--- config.mk ---
export PLATFORM = ihp-sg13g2
export DESIGN_NAME = phase_scan_ctrl
export DESIGN_NICKNAME = d
export VERILOG_FILES = /design/src/rtl/onn_pkg.sv /design/src/rtl/osc_edge_det.sv /design/src/rtl/phase_scan_ctrl.sv
export SDC_FILE = /design/constraint.sdc
export NUM_CORES = 1
export LEC_CHECK = 0
export ABC_AREA = 1
export BUFFER_PORTS_ARGS = -buffer_cell sg13g2_buf_4
export CAP_MARGIN = 40
export CORE_ASPECT_RATIO = 1.5
export CORE_MARGIN = 17
export CORE_UTILIZATION = 50
export DETAILED_ROUTE_END_ITERATION = 8
export MAX_ROUTING_LAYER = Metal4
export PLACE_DENSITY = 0.73
export SYNTH_ARGS = -nofsm -noshare
export SYNTH_HDL_FRONTEND = slang
export SYNTH_SLANG_ARGS = --single-unit
--- constraint.sdc ---
create_clock -name clk -period 1.2 [get_ports clk]
set_clock_uncertainty 0.05 [all_clocks]
set_input_delay 0.06 -clock clk [delete_from_list [all_inputs] [get_ports clk]]
set_output_delay 0.06 -clock clk [all_outputs]
set_load 0.03 [all_outputs]
--- src/rtl/onn_pkg.sv ---
// Shared types and helpers for the ONN phase-scan logic.
// Holds the scan FSM state encoding, the arm-watchdog width and the
// saturation helper used to size the phase counter limit.
package onn_pkg;

  typedef enum logic [2:0] {
    S_IDLE,
    S_ARM,
    S_COUNT,
    S_WRITE,
    S_NEXT,
    S_FIN
  } scan_state_t;

  // Width of the arm watchdog; ARM_TO must fit in this many bits.
  localparam int WD_W = 8;

  // Largest value a cnt_w-bit unsigned counter can hold.
  function automatic int sat_max(input int cnt_w);
    return (1 << cnt_w) - 1;
  endfunction

endpackage

--- src/rtl/osc_edge_det.sv ---
// Purpose: registers the oscillator inputs and flags per-neuron rising edges.
// Latency: rise is combinational from osc_in against last cycle's copy (0 cycles).
// Backpressure: none; free-running every cycle.
module osc_edge_det #(
  parameter int N = 8
) (
  input  logic         clk,
  input  logic         rst_n,
  input  logic [N-1:0] osc_in,
  output logic [N-1:0] rise
);

  logic [N-1:0] osc_q;

  // Previous-cycle copy; cleared by reset so an input already high gives one rise.
  always_ff @(posedge clk) begin
    if (!rst_n) osc_q <= '0;
    else        osc_q <= osc_in;
  end

  assign rise = osc_in & ~osc_q;

endmodule

--- src/rtl/phase_scan_ctrl.sv ---
// Purpose: walks every neuron, measuring reference-to-target rising-edge delay with one shared counter.
// Latency: one result write per neuron; write lands 1 cycle after the target rise, reference slot is 3 cycles.
// Backpressure: none; res_we is a fire-and-forget strobe, start is only sampled when idle.
module phase_scan_ctrl
  import onn_pkg::*;
#(
  parameter int N_NEUR = 8,
  parameter int CNT_W  = 4,
  parameter int ARM_TO = 255,
  parameter int IDX_W  = $clog2(N_NEUR)
) (
  input  logic              clk,
  input  logic              rst_n,
  input  logic              start,
  input  logic [N_NEUR-1:0] osc_in,
  input  logic [IDX_W-1:0]  ref_sel,
  output logic              busy,
  output logic              done,
  output logic              res_we,
  output logic [IDX_W-1:0]  res_addr,
  output logic [CNT_W-1:0]  res_data,
  output logic              res_to
);

  localparam logic [CNT_W-1:0] CNT_MAX  = CNT_W'(sat_max(CNT_W));
  localparam logic [WD_W-1:0]  WD_LIM   = WD_W'(ARM_TO);
  localparam logic [IDX_W-1:0] IDX_LAST = IDX_W'(N_NEUR - 1);

  scan_state_t       state, state_nxt;
  logic [IDX_W-1:0]  ref_r, ref_nxt;
  logic [IDX_W-1:0]  idx, idx_nxt;
  logic [CNT_W-1:0]  cnt, cnt_nxt;
  logic [WD_W-1:0]   wd, wd_nxt, wd_inc;
  logic [N_NEUR-1:0] rise;
  logic              rise_ref, rise_tgt;
  logic              res_ld;
  logic [CNT_W-1:0]  res_data_nxt;
  logic              res_to_nxt;

  osc_edge_det #(.N(N_NEUR)) u_edge (
    .clk    (clk),
    .rst_n  (rst_n),
    .osc_in (osc_in),
    .rise   (rise)
  );

  assign rise_ref = rise[ref_r];
  assign rise_tgt = rise[idx];
  assign wd_inc   = wd + WD_W'(1);

  // State register.
  always_ff @(posedge clk) begin
    if (!rst_n) state <= S_IDLE;
    else        state <= state_nxt;
  end

  // Next-state, counter updates and result capture; res_ld marks entry into WRITE.
  always_comb begin
    state_nxt    = state;
    ref_nxt      = ref_r;
    idx_nxt      = idx;
    cnt_nxt      = cnt;
    wd_nxt       = wd;
    res_ld       = 1'b0;
    res_data_nxt = '0;
    res_to_nxt   = 1'b0;
    unique case (state)
      S_IDLE: begin
        if (start) begin
          ref_nxt   = ref_sel;
          idx_nxt   = '0;
          wd_nxt    = '0;
          state_nxt = S_ARM;
        end
      end
      S_ARM: begin
        if (idx == ref_r) begin
          // Reference against itself: phase is zero by definition.
          res_ld    = 1'b1;
          state_nxt = S_WRITE;
        end else if (rise_ref && rise_tgt) begin
          res_ld    = 1'b1;
          state_nxt = S_WRITE;
        end else if (rise_ref) begin
          cnt_nxt   = CNT_W'(1);
          state_nxt = S_COUNT;
        end else if (wd_inc == WD_LIM) begin
          res_ld       = 1'b1;
          res_data_nxt = CNT_MAX;
          res_to_nxt   = 1'b1;
          state_nxt    = S_WRITE;
        end else begin
          wd_nxt = wd_inc;
        end
      end
      S_COUNT: begin
        // Extra reference edges are deliberately not looked at here.
        if (rise_tgt) begin
          res_ld       = 1'b1;
          res_data_nxt = cnt;
          state_nxt    = S_WRITE;
        end else if (cnt == CNT_MAX) begin
          res_ld       = 1'b1;
          res_data_nxt = CNT_MAX;
          res_to_nxt   = 1'b1;
          state_nxt    = S_WRITE;
        end else begin
          cnt_nxt = cnt + CNT_W'(1);
        end
      end
      S_WRITE: state_nxt = S_NEXT;
      S_NEXT: begin
        if (idx == IDX_LAST) begin
          state_nxt = S_FIN;
        end else begin
          idx_nxt   = idx + IDX_W'(1);
          wd_nxt    = '0;
          state_nxt = S_ARM;
        end
      end
      S_FIN:   state_nxt = S_IDLE;
      default: state_nxt = S_IDLE;
    endcase
  end

  // Datapath registers and registered outputs, all derived from the next state.
  always_ff @(posedge clk) begin
    if (!rst_n) begin
      ref_r    <= '0;
      idx      <= '0;
      cnt      <= '0;
      wd       <= '0;
      busy     <= 1'b0;
      done     <= 1'b0;
      res_we   <= 1'b0;
      res_addr <= '0;
      res_data <= '0;
      res_to   <= 1'b0;
    end else begin
      ref_r  <= ref_nxt;
      idx    <= idx_nxt;
      cnt    <= cnt_nxt;
      wd     <= wd_nxt;
      busy   <= (state_nxt != S_IDLE) && (state_nxt != S_FIN);
      done   <= (state_nxt == S_FIN);
      res_we <= res_ld;
      if (res_ld) begin
        res_addr <= idx;
        res_data <= res_data_nxt;
        res_to   <= res_to_nxt;
      end
    end
  end

endmodule

## Word level (Yosys, flattened, before mapping)

Index checks and enable logic that the tools add are counted.

| operators by class | value |
|---|---|
| reduce and logical (&&, ||, !) cells | 11 |
| magnitude comparators | 2 |
| equality and inequality tests | 19 |
| multiplexer cells | 47 |
| bitwise logic cells | 2 |
| add/sub/neg operators | 3 |

Operators with widths:

| kind | count |
|---|---|
| $mux 8 | 6 |
| $mux 4 | 11 |
| $mux 3 | 10 |
| $pmux 8 s3 | 1 |
| $ne 2x2->1 const B | 9 |
| $pmux 4 s2 | 2 |
| $pmux 3 s5 | 1 |
| $mux 1 | 11 |
| $eq 3x3->1 const B | 3 |
| $add 8x1->8 const B | 1 |
| $and 8x8->8 | 1 |
| $eq 8x8->1 const B | 1 |
| $lt 3x4->1 const B | 2 |
| $not 8->8 | 1 |
| $reduce_and 7->1 | 1 |
| $bmux 1 s3 | 2 |
| $eq 3x2->1 const B | 2 |
| $pmux 3 s2 | 1 |
| $reduce_and 6->1 | 1 |
| $reduce_bool 3->1 | 2 |
| $add 4x1->4 const B | 1 |
| $eq 4x4->1 const B | 1 |
| $pmux 1 s2 | 2 |
| $reduce_bool 2->1 | 2 |
| other kinds (8) | 9 |

| word-level totals | value |
|---|---|
| register bits | 40 |
| logic and storage cells | 96 |

## Depth between registers and ports, before layout

Gate-level depths: netlist of the first run.

| logic depth | value |
|---|---|
| depth in word-level cells | 10 |
| mapped depth | 13 |
| mapped depth without buffers | 13 |

## Modules after synthesis

A second synthesis of the first run with hierarchy kept.

| unflattened totals | value |
|---|---|
| cell total of the unflattened synthesis | 327 |
| area total of the unflattened synthesis | 4,311.0 µm² |

By module, submodules not included:

| module | cells each | instances | sequential area each (µm²) | area an instance (µm²) |
|---|---|---|---|---|
| phase_scan_ctrl | 286 | 1 | 1,567.6 | 3,708.6 |
| osc_edge_det | 41 | 1 | 391.9 | 602.4 |

## Worst setup path after synthesis of the first run

No wires, ideal clock.

| timing path | value |
|---|---|
| path type | register -> register |
| start point | reg wd[1] |
| end point | reg res_addr[1] |
| arrival | 1.108 ns |
| clock period less this slack | 1.276 ns |
| setup time | 0.119 ns |
| stages on the path, launching flop included | 13 |
| slack | -0.076 ns |
| path through | dfrbpq_1 > nand3_1 > nor2_2 > nand2_1 > nand2_1 > nand2_2 > nor2b_1 > nand3_1 > buf_8 > nand3_1 > inv_2 > nor2_1 > nor2_1 |

| between the ends | value |
|---|---|
| word-level cells in the longest chain between the ends | 7 |

RTL lines:

| element | line | text |
|---|---|---|
| start: declaration | phase_scan_ctrl.sv:33 | `logic [WD_W-1:0] wd, wd_nxt, wd_inc;` |
| start signal: assignment | phase_scan_ctrl.sv:143 | `wd <= wd_nxt;` |
| $add 8x1->8 | phase_scan_ctrl.sv:49 | `assign wd_inc = wd + WD_W'(1);` |
| $eq 8x8->1 | phase_scan_ctrl.sv:87 | `end else if (wd_inc == WD_LIM) begin` |
| $mux 1 | phase_scan_ctrl.sv:87 |  |
| $mux 1 | phase_scan_ctrl.sv:84 | `end else if (rise_ref) begin` |
| $mux 1 | phase_scan_ctrl.sv:81 | `end else if (rise_ref && rise_tgt) begin` |
| $mux 1 | phase_scan_ctrl.sv:77 | `if (idx == ref_r) begin` |
| $pmux 1 s2 | phase_scan_ctrl.sv:67 | `unique case (state)` |
| end signal: assignment | phase_scan_ctrl.sv:148 | `res_addr <= idx;` |
| end: declaration | phase_scan_ctrl.sv:20 | `output logic [IDX_W-1:0] res_addr,` |

Every way passes these cells.
A chain may end at the register's enable or synchronous reset.

## Worst setup path in the final report of the first run

| timing path | value |
|---|---|
| start point | reg wd[1] |
| end point | reg wd[6] |

| between the ends | value |
|---|---|
| word-level cells in the longest chain between the ends | 6 |

RTL lines:

| element | line |
|---|---|
| $add 8x1->8 * | phase_scan_ctrl.sv:49 |
| $mux 8 | phase_scan_ctrl.sv:87 |
| $mux 8 | phase_scan_ctrl.sv:84 |
| $mux 8 | phase_scan_ctrl.sv:81 |
| $mux 8 | phase_scan_ctrl.sv:77 |
| $pmux 8 s3 | phase_scan_ctrl.sv:67 |

Every way passes the cells marked *; elsewhere a longest branch is shown, timed or not. The select of a mux whose other input is x is not followed.

==> flow_summary_export.csv, run 1 <==
group,metric,value,unit
status,status,"finished with violations",
status,violations,"setup timing",
timing,rsz0062_at_grt,"true",
global_routing,grt_first_pass_wirelength,14600,um
die,num_tap_cells,0,
critical_path,critical_path.max_fanout,6,
critical_path,worst-setup-path-type,"reg2reg",
detailed_routing,first_pass_iters,4,
layout,layout_commonest_cell,"buf_1",
yosys,syn_area,4320,um2
detailed_routing,via_count,2576,
detailed_routing,postRouteAntennaNets,0,
global_routing,antenna_found_initial,0,
layout,antenna_cells,0,
clocking,clkSinkCount,40,
critical_path,cp-start-kind,"flop",
power,irDropWorstVdd,10.5,mV
layout,final_util,75.7,%
critical_path,cp.required,1270,ps
yosys,yosysWarnings,1,
placement,numPlacedInstances,468,
flow_run,drv_cap,0,
layout,layout_common_cells,"buf_1, nand2_1, inv_1, tiehi, buf_4",
power,total_power,0.00480,W
critical_path,crit_family,"simple AND/OR/NAND/NOR gates",
layout,seq_area,1970,um2
detailed_routing,routed_via_density,5.02,
layout,nFillCells,401,
die,die_w,110,um
placement,place_ws,-105,ps
critical_path,path_buf_inv,2,
detailed_routing,drc,0,
timing,tightestPinTransition,198,ps
timing,max_slew_margin,92.1,%
die,io_pins,25,
critical_path,endpoint_kind,"flop",
timing,fin_crit,1340,ps
timing,drv_fanout,0,
clocking,cts_tree,"built",
critical_path,path_cells,"nand3_1, nor2_2, nand3_1, nand2_2, inv_2, nand2_2, nand3_1, nand2_2, buf_2, nand3_1, nand2_1, nor2_1",
clocking,cts_buffers,9,
clocking,clk_latency,240,ps
critical_path,cp_data_arrival_time,1420,ps
yosys,synth_cell_types,26,
worst_hold_path,holdCritPathClass,"in2reg",
global_routing,grt_max_degree,9,
clocking,clk_pin_slew,40,ps
global_routing,grt_pass1_vias,2448,
die,die_area,16200,um2
global_routing,grt_use_total,11.4,%
timing,period_share,112,%
layout,drive_above_1_share,22.6,%
layout,fin_cells,513,
die,die_h,148,um
detailed_routing,drt_wl_total,8840,um
yosys,synthCells,335,
timing,finalSetupViolCount,23,
critical_path,cpPeakStageDelay,190,ps
yosys,synth.ff_latch_count,40,
die,row_count,29,
yosys,synth_area_per_cell,12.9,um2
clocking,clockBufferDepth,2,
placement,gp_congestion,0.573,
layout,finalNetCount,522,
clocking,clockRootBuffer,"buf_4",
layout,multiInputGateArea,2120,um2
yosys,seq_area_frac_synth,45.4,%
placement,hpwlAfterDp,6490,um
placement,io_buffers,24,
timing,hold_viol_final,0,
timing,finalMaxSlewViolations,0,
global_routing,overflow,0,
power,p_leak,163,nW
timing,finalWorstSetupSlack,-142,ps
timing,timing.fmax,0.745,GHz
clocking,htree_levels,3,
critical_path,critPathSlowestCell,"dfrbpq_2",
power,power.density,767,nW/um2
detailed_routing,wl_per_cell,17.2,um
die,initial_core_util,52.3,%
layout,syn2layout_area_growth,44.9,%
die,core_area,8260,um2
critical_path,cpMostUsedCell,"nand3_1",
detailed_routing,drtIter0Drc,218,
timing,whs,181,ps
[metal layers]
| metal | global-route usage (%) | up-vias | wire length (um) |
|---|---|---|---|
| Metal4 | 0.299 | 0 | 700 |
| Metal2 | 25.1 | 1074 | 5240 |
| Metal1 | - | 1399 | - |
| Metal3 | 9.44 | 103 | 2900 |
| Metal5 | - | - | 0 |
[logic make-up (layout without fill, tap and decap cells)]
logic type / Yosys count / count (layout) / synth area share (%)
XOR/XNOR: 3 / 3 / 1.01
AND/OR/NAND/NOR: 197 / 197 / 37.5
flip-flops: 40 / 40 / 45.4
other: 1 / 40 / 0.168
buffers and inverters: 62 / 201 / 9.08
AO/OA/AOI/OAI: 32 / 32 / 6.85
[area by class of cell]
cell class,count,share of cell area [%]
clock buffer,16,2.90
inverter,54,4.93
multi-input combinational,232,33.9
sequential,40,31.5
tie,40,4.64
timing repair buffer,131,22.2
[power breakdown]
part           internal (W)  switching [W]
Combinational      0.000855        0.00101
Sequential          0.00217       0.000104
Clock              0.000340       0.000321
Total               0.00336        0.00144
[Yosys cell counts]
library cell	count	area (um2)
nand2_2	6	65.3
nand3b_1	1	12.7
buf_4	1	14.5
a21oi_2	1	14.5
inv_1	49	267
dfrbpq_1	40	1960
or2_1	1	9.07
nor2_1	44	319
nor2b_1	12	109
nor2b_2	1	12.7
tiehi	1	7.26
nand4_1	10	109
o21ai_1	5	45.4
nor3_2	1	16.3
buf_1	4	29.0
nor2_2	2	21.8
nand3_1	32	290
xnor2_1	3	43.5
inv_2	4	29.0
nand2b_1	5	45.4
buf_2	2	18.1
inv_4	1	10.9
a21oi_1	26	236
nor3_1	7	63.5
nand2_1	75	544
buf_8	1	23.6
[state kept, by name (all words and copies together), names as in the netlist]
name          count
busy              1
state             3
res_addr          3
u_edge.osc_q      8
cnt               4
res_data          4
res_we            1
done              1
ref_r             3
idx               3
res_to            1
wd                8
[metrics by stage]
step	setup TNS [ps]	area, um2
2_1_floorplan	-530	4620
3_3_place_gp	-1360	5520
3_5_place_dp	-1790	5520
4_1_cts	-1090	6120
5_1_grt	-4700	6250
6_report	-2180	6250
[worst reg2reg max path, stage delays in order (launching register included)]
cell	delay [ps]
dfrbpq_2	190
nand3_1	130
nor2_2	120
nand3_1	140
nand2_2	70
inv_2	40
nand2_2	30
nand3_1	100
nand2_2	100
buf_2	100
nand3_1	80
nand2_1	50
nor2_1	30
[what timing repair did]
action / CTS / global route
gates resized for setup: 29 / 21
hold buffers: 13 / 0
pin swaps: 24 / 23
endpoints found under the hold margin: 11 / 0
setup endpoints to repair: 23 / 24
setup buffers: 9 / 10
[final timing paths]
kind | start | to | slack, ps | cells after the start
max | wd[1] | wd[6] | -140 | 12
min | start | ref_r[0] | 180 | 4
max reg2reg | wd[1] | wd[6] | -140 | 12
min reg2reg | res_to | res_to | 260 | 2
Power figures use the tool's default switching activity.
==> inputs of run 2 (changes only) <==
Settings changed: SETUP_SLACK_MARGIN from default to 0.1.
==> run 2 against run 1 <==
The flow still finishes with violations (setup timing). Sequential share of layout area up 0.48 points. Global-route usage down 0.63 points. Core utilization down 0.99 points. Sequential cell count unchanged. First-iteration DRC count down 26%. Clock-buffer cell count unchanged. Critical path type unchanged. Highest routed layer unchanged.
==> flow_summary_export.csv, run 2 (synthesis gave the netlist of run 1 again) <==
group,metric,value,unit
status,status,"finished with violations",
status,violations,"setup timing",
critical_path,cp_data_arrival_time,1350,ps
placement,place_ws,-86.5,ps
clocking,clkSinkCount,40,
placement,numPlacedInstances,444,
global_routing,metal2_usage,23.2,%
critical_path,reg2reg_depth,12,
critical_path,reg2reg_to,"wd[6]",
die,row_count,29,
timing,fin_crit,1290,ps
timing,whs,164,ps
flow_run,drv_cap,0,
layout,final_area,6170,um2
layout,fin_cells,504,
clocking,clk_pin_slew,50,ps
power,p_leak,163,nW
timing,rsz0062_at_grt,"true",
layout,finalNetCount,513,
layout,layout_common_cells,"buf_1, nand2_1, inv_1, tiehi, buf_4",
timing,hold_viol_final,0,
power,power.density,773,nW/um2
timing,drv_fanout,0,
die,initial_core_util,52.3,%
detailed_routing,first_pass_iters,4,
die,die_area,16200,um2
critical_path,startpoint,"wd[1]",
layout,layout_commonest_cell,"buf_1",
global_routing,use_metal3,9.26,%
die,io_pins,25,
clocking,clockBufferDepth,2,
placement,io_buffers,24,
global_routing,grt-busiest-layer,"Metal2",
critical_path,setup.worst_path.end,"wd[6]",
timing,finalWorstSetupSlack,-90.5,ps
detailed_routing,routed_via_density,5.01,
critical_path,cpPeakStageDelay,190,ps
global_routing,overflow,0,
critical_path,cp-start-kind,"flop",
layout,reg_top3,"u_edge.osc_q: 8 flops, wd: 8 flops",
detailed_routing,drt_wl_total,8530,um
timing,tightestPinTransition,198,ps
global_routing,grt_max_degree,9,
global_routing,metal4_usage,0.329,%
detailed_routing,wl_per_cell,16.9,um
timing,period_share,108,%
critical_path,endpoint_kind,"flop",
timing,max_slew_margin,92.1,%
layout,nFillCells,420,
placement,placed_area,5360,um2
critical_path,critical_path.max_fanout,6,
global_routing,antenna_found_initial,0,
die,num_tap_cells,0,
clocking,htree_levels,3,
critical_path,r2r_start,"wd[1]",
critical_path,crit_family,"simple AND/OR/NAND/NOR gates",
global_routing,grt_use_total,10.7,%
die,die_h,148,um
layout,syn2layout_area_growth,43.0,%
detailed_routing,drtIter0Drc,161,
layout,antenna_cells,0,
critical_path,cp.depth,12,
critical_path,critPathSlowestCell,"dfrbpq_2",
power,irDropWorstVdd,8.81,mV
critical_path,path_cells,"nand3_1, nor2_2, nand3_1, nand2_2, inv_2, nand2_2, nand3_1, nand2_2, nand2_2, inv_4, nor2_1, nor2_1",
placement,hpwlAfterDp,6220,um
timing,finalMaxSlewViolations,0,
clocking,cts_tree,"built",
critical_path,cpMostUsedCell,"nand2_2",
die,core_area,8260,um2
detailed_routing,via_count,2526,
layout,drive_above_1_share,24.0,%
critical_path,cp.required,1260,ps
critical_path,rrSetupSlack,-90,ps
placement,gp_congestion,0.569,
global_routing,grt_pass1_vias,2452,
die,die_w,110,um
detailed_routing,drc,0,
global_routing,grt_first_pass_wirelength,14000,um
clocking,clk_latency,230,ps
worst_hold_path,holdCritPathClass,"in2reg",
clocking,clockRootBuffer,"buf_4",
clocking,cts_buffers,9,
timing,finalSetupViolCount,24,
timing,timing.fmax,0.775,GHz
detailed_routing,postRouteAntennaNets,0,
critical_path,worst-setup-path-type,"reg2reg",
critical_path,path_buf_inv,2,
## run 2: cell count changes in the layout (fill, tap and decap cells not counted), sizes merged
cell         before  now
buf             134  124
dlygate4sd3      13   14
## run 2: through the flow
stage / power [W] / util [%] / TNS (ps)
2_1_floorplan: 0.00329 / - / -513
3_3_place_gp: 0.00383 / 64.9 / -476
3_5_place_dp: 0.00387 / 64.9 / -1330
4_1_cts: 0.00467 / 72.7 / -708
5_1_grt: 0.00509 / 74.7 / -4340
6_report: 0.00477 / 74.7 / -1500
## run 2: tightest hold or removal path, cell delays in order
cell and delay (ps):
buf_4 60, nand3_1 50, buf_1 150, a21oi_1 90
## run 2: layer usage
| layer | vias to the layer above | routed length (um) |
|---|---|---|
| Metal1 | 1377 | - |
| Metal5 | - | 0 |
| Metal4 | 0 | 633 |
| Metal3 | 100 | 2840 |
| Metal2 | 1049 | 5060 |
## run 2: how the worst min path moves through the flow
stage              start               to  slack [ps]  cells past startpoint
4_1_cts            start         ref_r[0]         160                      4
2_1_floorplan  osc_in[0]  u_edge.osc_q[0]          90                      2
6_report           start         ref_r[0]         160                      4
3_5_place_dp   osc_in[0]  u_edge.osc_q[0]         160                      3
3_3_place_gp   osc_in[3]  u_edge.osc_q[3]         160                      3
5_1_grt            start         ref_r[0]         170                      4
## run 2: report_power, final
part / internal, W / total (W) / switching (W)
Combinational: 0.000823 / 0.00185 / 0.00103
Sequential: 0.00217 / 0.00227 / 0.0000985
Clock: 0.000340 / 0.000654 / 0.000314
Total: 0.00333 / 0.00477 / 0.00144
## run 2: repair_timing
| item | 4_1_cts | 5_1_grt |
|---|---|---|
| hold buffers | 14 | 0 |
| hold endpoints to repair | 11 | 0 |
| gates resized for setup | 23 | 22 |
| setup buffers | 18 | 12 |
| pin swaps | 23 | 25 |
| endpoints found under the setup margin | 23 | 29 |
## run 2: area by class of cell
class | count | area [um2] | area share [%]
Timing Repair Buffer | 122 | 1270 | 20.5
Clock buffer | 16 | 181 | 2.94
Sequential cell | 40 | 1970 | 32.0
Multi-Input combinational cell | 232 | 2150 | 34.9
Tie cell | 40 | 290 | 4.70
Inverter | 54 | 308 | 5.00
==> inputs of run 3 (changes only) <==
Settings changed: CTS_BUF_LIST from default to sg13g2_buf_4.
==> run 3 against run 2 <==
The flow still finishes with violations (setup timing). Combinational power barely moved. Die area did not move. Largest power group unchanged. Largest cell class unchanged. Maximum frequency fell by 0.28%. Global-route usage rose by 0.053 points. Sequential cell count did not move. First-iteration DRC count up 16%. Via count rose by 0.99%. Register-to-register slack hardly changed. Critical path depth is 1 lower. Final cell count shrank 1.2%. Highest routed layer unchanged.
==> flow_summary_export.csv, run 3 (synthesis gave the netlist of run 1 again) <==
group,metric,value,unit
detailed_routing,drtIter0Drc,187,
worst_hold_path,min_from,"start",
critical_path,cpPeakStageDelay,190,ps
critical_path,startpoint,"wd[1]",
power,irDropWorstVdd,8.90,mV
critical_path,path_cells,"nand3_1, nor2_2, nand3_1, nand2_2, inv_2, nand2_2, nand3_1, nand2_2, buf_2, nand3_1, a21oi_1",
detailed_routing,postRouteAntennaNets,0,
critical_path,worst-setup-path-type,"reg2reg",
status,violations,"setup timing",
power,p_leak,166,nW
global_routing,grt_max_degree,9,
die,die_area,16200,um2
layout,final_area,6130,um2
placement,place_ws,-86.5,ps
critical_path,path_buf_inv,2,
layout,nFillCells,418,
clocking,clkSinkCount,40,
timing,timing.fmax,0.773,GHz
critical_path,crit_family,"simple AND/OR/NAND/NOR gates",
timing,hold_viol_final,0,
global_routing,grt_pass1_vias,2469,
worst_hold_path,holdCritPathClass,"in2reg",
die,core_area,8260,um2
critical_path,cp.required,1250,ps
detailed_routing,drt_wl_total,8420,um
die,die_w,110,um
detailed_routing,first_pass_iters,4,
layout,multiInputGateArea,2170,um2
global_routing,antenna_found_initial,0,
layout,reg_top3,"u_edge.osc_q: 8 flops, wd: 8 flops",
status,status,"finished with violations",
critical_path,endpoint_kind,"flop",
layout,layout_commonest_cell,"nand2_1",
timing,tightestPinTransition,200,ps
die,initial_core_util,52.3,%
layout,finalNetCount,507,
layout,seq_area,1970,um2
die,num_tap_cells,0,
timing,finalSetupViolCount,24,
clocking,clk_latency,230,ps
global_routing,grt_use_total,10.8,%
detailed_routing,wl_metal2,4860,um
global_routing,grt_first_pass_wirelength,14100,um
detailed_routing,routed_via_density,5.12,
clocking,cts_buffers,9,
placement,placed_area,5360,um2
die,die_h,148,um
timing,fin_crit,1290,ps
detailed_routing,via_count,2551,
die,row_count,29,
timing,finalWorstSetupSlack,-94.1,ps
timing,finalMaxSlewViolations,0,
critical_path,critPathSlowestCell,"dfrbpq_2",
die,io_pins,25,
layout,final_util,74.2,%
timing,max_slew_margin,92.0,%
clocking,clk_pin_slew,50,ps
critical_path,cpMostUsedCell,"nand3_1",
placement,hpwlAfterDp,6220,um
layout,antenna_cells,0,
timing,period_share,108,%
global_routing,overflow,0,
clocking,clockBufferDepth,2,
critical_path,cp_data_arrival_time,1350,ps
timing,drv_fanout,0,
timing,rsz0062_at_grt,"true",
critical_path,r2r_start,"wd[1]",
layout,drive_above_1_share,25.1,%
detailed_routing,wl_per_cell,16.9,um
critical_path,cp-start-kind,"flop",
detailed_routing,drc,0,
layout,layout_common_cells,"nand2_1, buf_1, inv_1, tiehi, buf_4",
layout,syn2layout_area_growth,42.1,%
placement,io_buffers,24,
detailed_routing,highest_layer,"Metal4",
placement,gp_congestion,0.569,
clocking,cts_tree,"built",
power,power.density,768,nW/um2
clocking,htree_levels,3,
flow_run,drv_cap,0,
critical_path,critical_path.max_fanout,6,
clocking,clockRootBuffer,"buf_4",
detailed_routing,wl_metal3,2870,um
detailed_routing,metal4_length,693,um
## run 3: worst reg2reg max path, stage delays in order, from the launching register on
cell	delay [ps]
dfrbpq_2	190
nand3_1	120
nor2_2	110
nand3_1	130
nand2_2	70
inv_2	40
nand2_2	40
nand3_1	100
nand2_2	80
buf_2	90
nand3_1	80
a21oi_1	70
## run 3: timing repair
item / 4_1_cts / 5_1_grt
setup endpoints to repair: 23 / 29
hold buffers: 14 / 0
endpoints found under the hold margin: 11 / 0
pin swaps: 23 / 26
resized for setup: 24 / 25
setup buffers: 18 / 6
## run 3: cell type report
type	instances	area share, %
multi-input cells	232	35.4
flip-flops and latches	40	32.2
repair buffers	116	20.0
inverters	54	5.03
tie cells	40	4.73
clock buffers	9	2.13
clock inverters	7	0.621
## run 3: per-stage QoR
stage / std cells / TNS [ps] / hold slack [ps] / power (W)
after floorplan: 374 / -513 / 89.4 / 0.00329
final: 498 / -1550 / 162 / 0.00471
after global placement: 444 / -476 / 155 / 0.00383
after detailed placement: 444 / -1330 / 158 / 0.00387
after CTS: 492 / -721 / 161 / 0.00463
after global routing: 498 / -4180 / 173 / 0.00503
## run 3: power breakdown
group          switching, W  internal [W]
Combinational       0.00102      0.000818
Clock              0.000317      0.000293
Sequential        0.0000981       0.00217
Total               0.00143       0.00328
## run 3: routing by layer
metal   up-vias  global-route usage [%]
Metal3      117                    9.26
Metal4        0                   0.509
Metal2     1068                    23.2
Metal1     1366                       -
Metal5        -                       -
## run 3: final timing paths
kind | slack, ps | endpoint | depth (start not counted)
max | -90 | wd[7] | 11
min | 160 | ref_r[0] | 4
max reg2reg | -90 | wd[7] | 11
min reg2reg | 270 | res_to | 2
